==> src/rtl/mem_stage_pkg.sv <==
// Shared types and funct3 encodings for the memory access stage.
// Pure declarations; no logic, no latency.
package mem_stage_pkg;

  typedef enum logic {IDLE, WAIT} mem_state_t;

  localparam logic [2:0] F3_LB  = 3'b000;
  localparam logic [2:0] F3_LH  = 3'b001;
  localparam logic [2:0] F3_LW  = 3'b010;
  localparam logic [2:0] F3_LBU = 3'b100;
  localparam logic [2:0] F3_LHU = 3'b101;
  localparam logic [2:0] F3_SB  = 3'b000;
  localparam logic [2:0] F3_SH  = 3'b001;
  localparam logic [2:0] F3_SW  = 3'b010;

endpackage

==> src/rtl/load_store_align.sv <==
// Byte-lane steering for stores, lane extraction/extension for loads, misalignment flag.
// Purely combinational: zero latency, no flow control.
module load_store_align
  import mem_stage_pkg::*;
(
  input  logic [2:0]  funct3,
  input  logic [1:0]  addr_lo,
  input  logic [31:0] store_data,
  input  logic [31:0] rdata,
  output logic [3:0]  be,
  output logic [31:0] wdata,
  output logic [31:0] load_data,
  output logic        misaligned
);

  logic [7:0]  byte_sel;
  logic [15:0] half_sel;

  assign byte_sel = rdata[{addr_lo, 3'b000} +: 8];
  assign half_sel = addr_lo[1] ? rdata[31:16] : rdata[15:0];

  // Access size comes from funct3[1:0] for both loads and stores.
  always_comb begin
    be    = 4'b1111;
    wdata = store_data;
    case (funct3[1:0])
      2'b00: begin
        be    = 4'b0001 << addr_lo;
        wdata = {4{store_data[7:0]}};
      end
      2'b01: begin
        be    = addr_lo[1] ? 4'b1100 : 4'b0011;
        wdata = {2{store_data[15:0]}};
      end
      default: ;
    endcase
  end

  always_comb begin
    load_data = rdata;
    case (funct3)
      F3_LB:   load_data = {{24{byte_sel[7]}}, byte_sel};
      F3_LH:   load_data = {{16{half_sel[15]}}, half_sel};
      F3_LBU:  load_data = {24'h0, byte_sel};
      F3_LHU:  load_data = {16'h0, half_sel};
      default: load_data = rdata;
    endcase
  end

  assign misaligned = ((funct3 == F3_LW) && (addr_lo != 2'b00)) ||
                      (((funct3 == F3_LH) || (funct3 == F3_LHU)) && addr_lo[0]);

endmodule

==> src/rtl/memory_access_stage.sv <==
// RV32I MEM stage: data-memory req/ready access, branch resolve, MEM/WB register (1-cycle latency).
// Stalls upstream while an access waits on dmem_ready_i; MEM_TIMEOUT_EN adds a wait-cycle abort.
module memory_access_stage
  import mem_stage_pkg::*;
#(
  parameter int DMEM_AW        = 32,
  parameter int TIMEOUT_CYCLES = 16
) (
  input  logic               clk_i,
  input  logic               reset_i,
  input  logic               MemtoReg_MEMORYACCESS,
  input  logic               MemWrite_MEMORYACCESS,
  input  logic               MemRead_MEMORYACCESS,
  input  logic               RegWrite_MEMORYACCESS,
  input  logic               Branch_MEMORYACCESS,
  input  logic               zero_MEMORYACCESS,
  input  logic [31:0]        PCTarget_MEMORYACCESS,
  input  logic [31:0]        ALUResult_MEMORYACCESS,
  input  logic [31:0]        ReadData2_MEMORYACCESS,
  input  logic [4:0]         Write_Register_MEMORYACCESS,
  input  logic [2:0]         funct3_MEMORYACCESS,
  output logic               dmem_req_o,
  output logic               dmem_we_o,
  output logic [DMEM_AW-1:0] dmem_addr_o,
  output logic [3:0]         dmem_be_o,
  output logic [31:0]        dmem_wdata_o,
  input  logic [31:0]        dmem_rdata_i,
  input  logic               dmem_ready_i,
  output logic               stall_o,
  output logic               PCSrc_o,
  output logic [31:0]        PCTarget_o,
  output logic               misalign_o,
  output logic               bus_err_o,
  output logic [31:0]        ReadData_WRITEBACK,
  output logic [31:0]        ALUResult_WRITEBACK,
  output logic [4:0]         Write_Register_WRITEBACK,
  output logic               RegWrite_WRITEBACK,
  output logic               MemtoReg_WRITEBACK
);

  if (TIMEOUT_CYCLES < 1 || DMEM_AW < 2 || DMEM_AW > 32) begin : g_param_check
    $error("memory_access_stage: parameter out of range");
  end

  mem_state_t  state, state_nxt;
  logic        mem_op, misaligned, misalign_hit, access;
  logic        timeout_hit, bubble;
  logic [31:0] load_data;

  load_store_align u_align (
    .funct3     (funct3_MEMORYACCESS),
    .addr_lo    (ALUResult_MEMORYACCESS[1:0]),
    .store_data (ReadData2_MEMORYACCESS),
    .rdata      (dmem_rdata_i),
    .be         (dmem_be_o),
    .wdata      (dmem_wdata_o),
    .load_data  (load_data),
    .misaligned (misaligned)
  );

  assign mem_op       = MemRead_MEMORYACCESS | MemWrite_MEMORYACCESS;
  assign misalign_hit = mem_op & misaligned & ~reset_i;
  assign access       = mem_op & ~misaligned;

  assign dmem_we_o   = MemWrite_MEMORYACCESS;
  assign dmem_addr_o = ALUResult_MEMORYACCESS[DMEM_AW-1:0];
  assign PCSrc_o     = ~reset_i & Branch_MEMORYACCESS & zero_MEMORYACCESS;
  assign PCTarget_o  = PCTarget_MEMORYACCESS;

`ifdef MEM_TIMEOUT_EN
  localparam int CW = $clog2(TIMEOUT_CYCLES + 1);
  logic [CW-1:0] wait_cnt;
`endif

  always_comb begin
    state_nxt   = state;
    dmem_req_o  = 1'b0;
    stall_o     = 1'b0;
    timeout_hit = 1'b0;
    case (state)
      IDLE: begin
        if (access) begin
          dmem_req_o = 1'b1;
          if (!dmem_ready_i) begin
            stall_o   = 1'b1;
            state_nxt = WAIT;
          end
        end
      end
      WAIT: begin
        dmem_req_o = 1'b1;
        if (dmem_ready_i) begin
          state_nxt = IDLE;
        end else begin
          stall_o = 1'b1;
`ifdef MEM_TIMEOUT_EN
          if (wait_cnt == CW'(TIMEOUT_CYCLES - 1)) begin
            stall_o     = 1'b0;
            timeout_hit = 1'b1;
            state_nxt   = IDLE;
          end
`endif
        end
      end
      default: state_nxt = IDLE;
    endcase
    // Reset abandons any outstanding access in the same cycle.
    if (reset_i) begin
      dmem_req_o  = 1'b0;
      stall_o     = 1'b0;
      timeout_hit = 1'b0;
      state_nxt   = IDLE;
    end
  end

  assign bubble = stall_o | misalign_hit | timeout_hit;

  always_ff @(posedge clk_i) begin
    if (reset_i) begin
      state      <= IDLE;
      misalign_o <= 1'b0;
    end else begin
      state      <= state_nxt;
      misalign_o <= misalign_hit;
    end
  end

`ifdef MEM_TIMEOUT_EN
  always_ff @(posedge clk_i) begin
    if (reset_i) begin
      wait_cnt  <= '0;
      bus_err_o <= 1'b0;
    end else begin
      wait_cnt  <= (state == WAIT) ? wait_cnt + 1'b1 : '0;
      bus_err_o <= timeout_hit;
    end
  end
`else
  assign bus_err_o = 1'b0;
`endif

  always_ff @(posedge clk_i) begin
    if (reset_i || bubble) begin
      ReadData_WRITEBACK       <= '0;
      ALUResult_WRITEBACK      <= '0;
      Write_Register_WRITEBACK <= '0;
      RegWrite_WRITEBACK       <= 1'b0;
      MemtoReg_WRITEBACK       <= 1'b0;
    end else begin
      ReadData_WRITEBACK       <= MemRead_MEMORYACCESS ? load_data : 32'h0;
      ALUResult_WRITEBACK      <= ALUResult_MEMORYACCESS;
      Write_Register_WRITEBACK <= Write_Register_MEMORYACCESS;
      RegWrite_WRITEBACK       <= RegWrite_MEMORYACCESS & ~MemWrite_MEMORYACCESS;
      MemtoReg_WRITEBACK       <= MemtoReg_MEMORYACCESS;
    end
  end

endmodule

==> config.mk <==
export PLATFORM = asap7
export DESIGN_NAME = memory_access_stage
export DESIGN_NICKNAME = d
export VERILOG_FILES = /design/src/rtl/mem_stage_pkg.sv /design/src/rtl/load_store_align.sv /design/src/rtl/memory_access_stage.sv
export SDC_FILE = /design/constraint.sdc
export NUM_CORES = 1
export LEC_CHECK = 0
export ABC_CLOCK_PERIOD_IN_PS = 380
export BUFFER_PORTS_ARGS = -buffer_cell BUFx2_ASAP7_75t_R
export CAP_MARGIN = 5
export CORE_MARGIN = 1
export CORE_UTILIZATION = 25
export CORNER = BC
export DETAILED_ROUTE_END_ITERATION = 8
export GPL_ROUTABILITY_DRIVEN = 0
export PLACE_DENSITY = 0.56
export SYNTH_ARGS = -nofsm -noshare
export SYNTH_HDL_FRONTEND = slang
export SYNTH_SLANG_ARGS = --single-unit
==> constraint.sdc <==
# times in ps, capacitances in fF
create_clock -name clk_i -period 380 [get_ports clk_i]
set_clock_uncertainty 15 [all_clocks]
set_input_delay 57 -clock clk_i [delete_from_list [all_inputs] [get_ports clk_i]]
set_output_delay 57 -clock clk_i [all_outputs]
set_load 2 [all_outputs]
==> impl_metrics.json, run 1 <==
{
  "outcome": "finished clean",
  "fin_ws_ps": 91.1,
  "worstSetupEndpoint": "dmem_wdata_o[15]",
  "std_cell_rows": 55,
  "hold_class": "input pin to flop",
  "wire_per_inst_um": 2.12,
  "min_period_ps": 289,
  "drt_first_pass_iters": 4,
  "htreeDepth": 3,
  "max_freq_ghz": 3.46,
  "rsz0062_at_grt": "false",
  "fin_setup_tns_ps": 0,
  "layout_commonest_cell": "BUFx2",
  "track_usage_pct": 6.85,
  "grt_pass1_wl_um": 2420,
  "report.final.slew_viol_count": 0,
  "postCtsSetupRepairBufs": 0,
  "whs_ps": 3.36,
  "yosysTopAreaCell": "DFFHQNx1",
  "synthDistinctLibCells": 31,
  "critPathCaptureType": "primary output",
  "start_util_pct": 25.4,
  "reg2reg_slack_ps": 207,
  "syn_nets": 635,
  "startpoint": "funct3_MEMORYACCESS[1]",
  "r2r-end": "ALUResult_WRITEBACK[1]",
  "ys_seq_elements": 73,
  "routed_via_density": 6.08,
  "critPathRequiredTime_ps": 308,
  "wl_um": 1670,
  "ys.flop_type": "DFFHQNx1",
  "netlist_instances": 490,
  "cap_violations": 0,
  "maxSlewHeadroom_pct": 64.4,
  "ys_top_cells_by_area": "DFFHQNx1, BUFx2, OA21x2, OA211x2, AND2x2",
  "fp.dieW_um": 17.0,
  "cts_buffers": 9,
  "syn_avg_cell_area_um2": 0.115,
  "crit_path_max_fanout": 38,
  "area_growth_pct": 31.3,
  "grt_max_degree": 40,
  "drive_gt1_share_pct": 64.6,
  "finalCoreUtilization_pct": 33.4,
  "final_antenna_net_count": 0,
  "cts_tree": "built",
  "drc": 0,
  "synth_area_um2": 56.5,
  "power_density_mw_per_mm2": 10000,
  "fp.dieH_um": 17.0,
  "p_leak_nw": 46.1,
  "buffer_ports.inserted": 256,
  "async_flop_share_pct": 0,
  "instances_no_fill": 788,
  "clk_path_buf_depth": 2,
  "r2r-start": "state",
  "multi_input_area_um2": 23.3,
  "start_kind": "input pin",
  "final-setup-viol-count": 0,
  "fp.coreArea_um2": 222,
  "io_pins": 322,
  "place_ws_ps": 85.5,
  "wl_m2_um": 570,
  "seq_area_frac_synth_pct": 37.7,
  "hpwl_um": 1350,
  "ctsResizeCount": 0,
  "yosysTopAreaCellShare_pct": 37.7,
  "regArea_um2": 21.3,
  "critPathArrivalTime_ps": 217,
  "cts_num_sinks": 73,
  "vias": 4793,
  "period_share_pct": 76.0,
  "dr.max_layer_used": "M6",
  "layout_common_cells": "BUFx2, INVx1, DFFHQNx1, OA21x2, AND2x2",
  "grt_overflow": 0,
  "ys_warn_count": 1,
  "wl_m4_um": 233,
  "reg2reg_depth": 2,
  "hold_viol": 0,
  "dp_cells": 755,
  "clk_pin_slew_ps": 17,
  "wl_m3_um": 708,
  "grt_pass1_vias": 4693,
  "layout.nets": 819,
  "clkLatencyLatePin_ps": 47,
  "dieArea_um2": 290,
  "root_buffer": "BUFx4",
  "fillers": 1083,
  "vdd_ir_drop_max_mv": 3.49,
  "critPathKind": "input pin to primary output",
  "worst_pin_slew_ps": 114,
  "drt_first_iter_violations": 162,
  "diodes": 0
}
## critical path: stages
cell and delay (ps):
BUFx2 28, BUFx3 44, NOR2x1 42, AO21x1 24, BUFx2 16
## per-stage QoR
stage / area [µm²] / power [W]
floorplan: 56.5 / 0.000441
global placement: 70.5 / 0.000492
detailed placement: 70.5 / 0.000492
CTS: 72.8 / 0.000745
global route: 74.1 / 0.000765
finish: 74.1 / 0.000742
## what timing repair did
| item | CTS | global route |
|---|---|---|
| hold buffers | 0 | 18 |
| endpoints found under the setup margin | 0 | 0 |
| endpoints found under the hold margin | 0 | 18 |
## worst min path at each step
stage	end	cells after the start	slack, ps	start
after floorplan	state	1	37	state
after global placement	state	1	32	state
after detailed placement	state	1	33	state
after CTS	Write_Register_WRITEBACK[4]	2	0.5	Write_Register_MEMORYACCESS[4]
after global routing	state	2	0.1	reset_i
final	state	2	3	reset_i
## cell usage after synthesis, types with 3 or more instances
cell type   n
OA211x2    35
AND4x1      4
AOI211x1    3
NOR2x1      3
OR3x1       4
AND3x1     10
AO32x1     14
OR4x1       3
BUFx3       4
DFFHQNx1   73
AO21x1     39
AND2x2     43
BUFx6f      5
BUFx2      95
OA21x2     60
INVx1      78
## state kept, by name (all words and copies together) (netlist names)
register	cells
ALUResult_WRITEBACK	32
ReadData_WRITEBACK	32
Write_Register_WRITEBACK	5
MemtoReg_WRITEBACK	1
RegWrite_WRITEBACK	1
misalign_o	1
state	1
## metal layers
layer  vias up  track usage, %
M1        1909               -
M2        2262            13.6
M3         400            12.3
M4         212            4.11
M5          10            3.93
M6           0           0.154
M7           -               0
## kinds of logic (layout without fill, tap and decap cells)
group                  count (synthesis)  count (layout)  share of synthesized area [%]
buffers and inverters                187             375                           21.0
AOI/OAI and AO/OA                    156             156                           29.1
DFF                                   73              73                           37.7
and+or+nand+nor                       73              73                           12.1
other                                  1               1                         0.0775
## power breakdown
part / leakage, nW / switching, W / internal [W]
Combinational: 32.2 / 0.0000838 / 0.0000925
Sequential: 11.9 / 0.00000367 / 0.000304
Clock: 2.01 / 0.000105 / 0.000153
Total: 46.1 / 0.000193 / 0.000550
## cell type report
class	instances	area share, %
Clock buffer	13	2.89
Clock inverter	2	0.197
Inverter	81	4.90
Multi-Input combinational cell	229	31.4
Sequential cell	73	28.7
Tap cell	110	4.33
Tie cell	1	0.0590
Timing Repair Buffer	279	27.5
(Power assumes the default switching activity.)
==> run 2, diff against run 1 <==
- ABC_CLOCK_PERIOD_IN_PS: 380 -> 275
- clock period: 380 -> 275 ps (I/O delays scaled with it)
==> impl_metrics.json, run 2 (synthesis results as in run 1) <==
{
  "layout_common_cells": "BUFx2, INVx1, DFFHQNx1, OA21x2, AND2x2",
  "std_cell_rows": 55,
  "fin_setup_tns_ps": 0,
  "drt_first_iter_violations": 82,
  "largestRegisters": "ALUResult_WRITEBACK x32, ReadData_WRITEBACK x32, Write_Register_WRITEBACK x5",
  "dpl_cell_area_um2": 71.1,
  "start_kind": "input pin",
  "area_growth_pct": 39.1,
  "vdd_ir_drop_max_mv": 3.86,
  "wl_um": 1750,
  "clk_path_buf_depth": 2,
  "period_share_pct": 92.8,
  "drt_first_pass_iters": 4,
  "fp.dieH_um": 17.0,
  "cap_violations": 0,
  "track_usage_pct": 7.20,
  "wire_per_inst_um": 2.05,
  "fp.coreArea_um2": 222,
  "io_pins": 322,
  "grt_pass1_vias": 5056,
  "p_leak_nw": 48.6,
  "layout_commonest_cell": "BUFx2",
  "hold_viol": 0,
  "final_antenna_net_count": 0,
  "layout.nets": 883,
  "cts_tree": "built",
  "final-setup-viol-count": 0,
  "grt_overflow": 0,
  "grt_max_degree": 50,
  "buffer_ports.inserted": 256,
  "outcome": "finished clean",
  "root_buffer": "BUFx4",
  "fp.dieW_um": 17.0,
  "crit_path_max_fanout": 49,
  "power_density_mw_per_mm2": 12500,
  "drive_gt1_share_pct": 67.7,
  "min_period_ps": 255,
  "grt_pass1_wl_um": 2560,
  "report.final.slew_viol_count": 0,
  "routed_via_density": 5.99,
  "dieArea_um2": 290,
  "dp_cells": 760,
  "hold_class": "input pin to flop",
  "instances_no_fill": 853,
  "critPathKind": "input pin to primary output",
  "vias": 5106,
  "hpwl_um": 1370,
  "rsz0062_at_grt": "false",
  "finalCoreUtilization_pct": 35.3,
  "critPathRequiredTime_ps": 219,
  "final_area_um2": 78.5,
  "drc": 0,
  "max_freq_ghz": 3.92,
  "clk_pin_slew_ps": 17,
  "start_util_pct": 25.4,
  "htreeDepth": 3,
  "whs_ps": 2.38,
  "fillers": 1117,
  "cts_buffers": 9,
  "worst_pin_slew_ps": 107,
  "diodes": 0,
  "critPathArrivalTime_ps": 199,
  "clkLatencyLatePin_ps": 48,
  "cts_num_sinks": 73,
  "maxSlewHeadroom_pct": 66.6,
  "critPathCaptureType": "primary output"
}
## run 2: cell types whose count changed in the layout (fill, tap and decap cells not counted)
cell    change
BUFx6f      +2
BUFx3       +3
BUFx12      +1
BUFx24      -2
INVx5       +1
BUFx2      +60
## run 2: area by class of cell
class                   count  area (µm²)  share of cell area, %
well taps                 110        3.21                   4.09
flip-flops and latches     73        21.3                   27.1
clock inverters             3       0.248                  0.316
repair buffers            343        25.3                   32.2
multi-input cells         229        23.3                   29.6
tie cells                   1      0.0437                 0.0557
clock buffers              13        1.57                   2.01
inverters                  81        3.63                   4.62
## run 2: critical path: stages
cell,delay [ps]
BUFx2,18
BUFx3,38
NOR2x1,48
AO21x1,25
BUFx2,16
## run 2: timing repair
item / CTS / global route
endpoints found under the setup margin: 0 / 0
resized for setup: 0 / 0
endpoints found under the hold margin: 38 / 3
hold buffers: 74 / 3
setup buffers: 0 / 0
## run 2: metal layers
layer | GRT usage, % | wire length, µm | up-vias
M1 | - | - | 2038
M2 | 13.7 | 595 | 2434
M3 | 13.2 | 751 | 419
M4 | 4.62 | 240 | 205
M5 | 4.07 | 158 | 10
M6 | 0.154 | 2 | 0
M7 | 0 | 0 | -
## run 2: power by group
part | switching (W) | internal, W
logic | 0.000122 | 0.000144
registers | 0.00000520 | 0.000420
clock network | 0.000147 | 0.000147
total | 0.000274 | 0.000711
## run 2: through the flow
| step | worst slack [ps] | power, W |
|---|---|---|
| finish | 19.9 | 0.000985 |
| floorplan | 81.1 | 0.000609 |
| global route | 14.7 | 0.00102 |
| detailed placement | 21.3 | 0.000683 |
| CTS | 21.3 | 0.000992 |
| global placement | 23.5 | 0.000683 |
## run 2: path summary, 6_finish.rpt
path	slack (ps)	to	cells past startpoint	from
hold reg to reg	45	state	2	state
hold / removal	2	ALUResult_WRITEBACK[11]	3	ALUResult_MEMORYACCESS[11]
setup / recovery	20	dmem_wdata_o[11]	5	funct3_MEMORYACCESS[1]
setup reg to reg	98	ALUResult_WRITEBACK[5]	3	state
==> run 3, diff against run 2 <==
- BUFFER_PORTS_ARGS: -buffer_cell BUFx2_ASAP7_75t_R -> -buffer_cell BUFx4_ASAP7_75t_R
- CORE_ASPECT_RATIO: not set -> 2
==> impl_metrics.json, run 3 (synthesis results as in run 1) <==
{
  "outcome": "finished clean",
  "dieArea_um2": 294,
  "htreeDepth": 3,
  "ctsResizeCount": 0,
  "cts_tree": "built",
  "fp.dieW_um": 12.6,
  "drc": 0,
  "vias": 4980,
  "wl_m4_um": 213,
  "hold_viol": 0,
  "fp.dieH_um": 23.3,
  "reg2reg_slack_ps": 100,
  "start_util_pct": 25.3,
  "grt_pass1_vias": 5077,
  "layout.nets": 840,
  "p_leak_nw": 55.4,
  "cap_violations": 0,
  "grt_overflow": 0,
  "diodes": 0,
  "period_share_pct": 87.1,
  "wl_m3_um": 917,
  "hold_buffers": 38,
  "std_cell_rows": 78,
  "worst_pin_slew_ps": 112,
  "crit_path_max_fanout": 29,
  "max_freq_ghz": 4.18,
  "rsz0062_at_grt": "false",
  "min_period_ps": 239,
  "cts_num_sinks": 73,
  "buffer_ports.inserted": 256,
  "hold_class": "input pin to flop",
  "drt_first_pass_iters": 4,
  "postCtsSetupRepairBufs": 0,
  "clkLatencyLatePin_ps": 47,
  "instances_no_fill": 856,
  "fin_setup_tns_ps": 0,
  "cts_buffers": 9,
  "final_antenna_net_count": 0,
  "critPathCaptureType": "primary output",
  "layout_common_cells": "BUFx4, INVx1, DFFHQNx1, OA21x2, AND2x2",
  "io_pins": 322,
  "critPathKind": "input pin to primary output",
  "r2r-end": "ALUResult_WRITEBACK[18]",
  "layout_commonest_cell": "BUFx4",
  "largestRegisters": "ALUResult_WRITEBACK x32, ReadData_WRITEBACK x32, Write_Register_WRITEBACK x5",
  "clk_pin_slew_ps": 18,
  "grt_max_degree": 72,
  "fillers": 1113,
  "report.final.slew_viol_count": 0,
  "track_usage_pct": 7.44,
  "worstHoldPathCells": 3,
  "multi_input_area_um2": 23.3,
  "dp_cells": 802,
  "drt_first_iter_violations": 98,
  "grt_pass1_wl_um": 2710,
  "wire_per_inst_um": 2.13,
  "hold_end": "state",
  "start_kind": "input pin",
  "clk_path_buf_depth": 2,
  "critPathRequiredTime_ps": 219,
  "routed_via_density": 5.82,
  "fp.coreArea_um2": 223,
  "power_density_mw_per_mm2": 12600,
  "wl_m2_um": 517,
  "area_growth_pct": 49.6,
  "r2r-start": "state",
  "hpwl_um": 1520,
  "critPathArrivalTime_ps": 183,
  "final-setup-viol-count": 0,
  "reg2reg_depth": 2,
  "wl_um": 1830,
  "drive_gt1_share_pct": 65.7,
  "hp-start": "dmem_ready_i",
  "maxSlewHeadroom_pct": 65.1,
  "vdd_ir_drop_max_mv": 5.19,
  "regArea_um2": 21.3,
  "root_buffer": "BUFx4"
}
[run 3: changes by cell type in the layout (fill, tap and decap cells not counted), sizes merged]
cell and delta:
INV -1, BUF -42
[run 3: how the worst max path moves through the flow]
stage                                   start                endpoint  slack [ps]  cells after the start
CTS                    funct3_MEMORYACCESS[0]        dmem_wdata_o[15]          41                      5
detailed placement  ALUResult_MEMORYACCESS[0]   ReadData_WRITEBACK[6]          29                      6
finish                 funct3_MEMORYACCESS[0]        dmem_wdata_o[12]          36                      5
global route           funct3_MEMORYACCESS[0]        dmem_wdata_o[12]          32                      5
global placement    ALUResult_MEMORYACCESS[0]  ReadData_WRITEBACK[13]          28                      6
floorplan              funct3_MEMORYACCESS[1]        dmem_wdata_o[10]          81                      5
[run 3: per-stage QoR]
| stage | power, W | instance area, µm² | hold WS, ps | utilization (%) | setup slack (ps) |
|---|---|---|---|---|---|
| floorplan | 0.000609 | 56.5 | 26.5 | - | 81.1 |
| global placement | 0.000730 | 79.5 | 33.5 | 35.7 | 28.4 |
| detailed placement | 0.000732 | 79.5 | 33.9 | 35.7 | 28.7 |
| CTS | 0.00107 | 84.4 | 2.98 | 37.9 | 40.6 |
| global route | 0.00110 | 84.4 | 1.23 | 37.9 | 31.5 |
| finish | 0.00107 | 84.4 | 3.97 | 37.9 | 35.5 |
[run 3: layout make-up]
class	count	area share, %
clock inverter	2	0.173
sequential	73	25.2
inverter	81	4.30
timing repair buffer	300	34.9
tie	1	0.0518
multi-input combinational	229	27.5
clock buffer	14	2.43
tap	156	5.39
[run 3: per-layer routing]
| metal | vias up | track usage [%] |
|---|---|---|
| M7 | - | 0 |
| M1 | 1952 | - |
| M2 | 2428 | 11.4 |
| M4 | 191 | 3.89 |
| M6 | 0 | 0.0427 |
| M3 | 405 | 16.2 |
| M5 | 4 | 4.91 |
[run 3: report_power, final]
part / switching, W / total [W] / internal [W] / leakage (nW)
Combinational: 0.000119 / 0.000302 / 0.000182 / 41.6
Sequential: 0.00000532 / 0.000426 / 0.000421 / 11.9
Clock: 0.000144 / 0.000340 / 0.000196 / 1.87
Total: 0.000269 / 0.00107 / 0.000799 / 55.4
[run 3: worst max-delay path, stage by stage]
cell and delay, ps:
BUFx4 18, BUFx3 29, NOR2x1 41, AO21x1 23, BUFx4 19
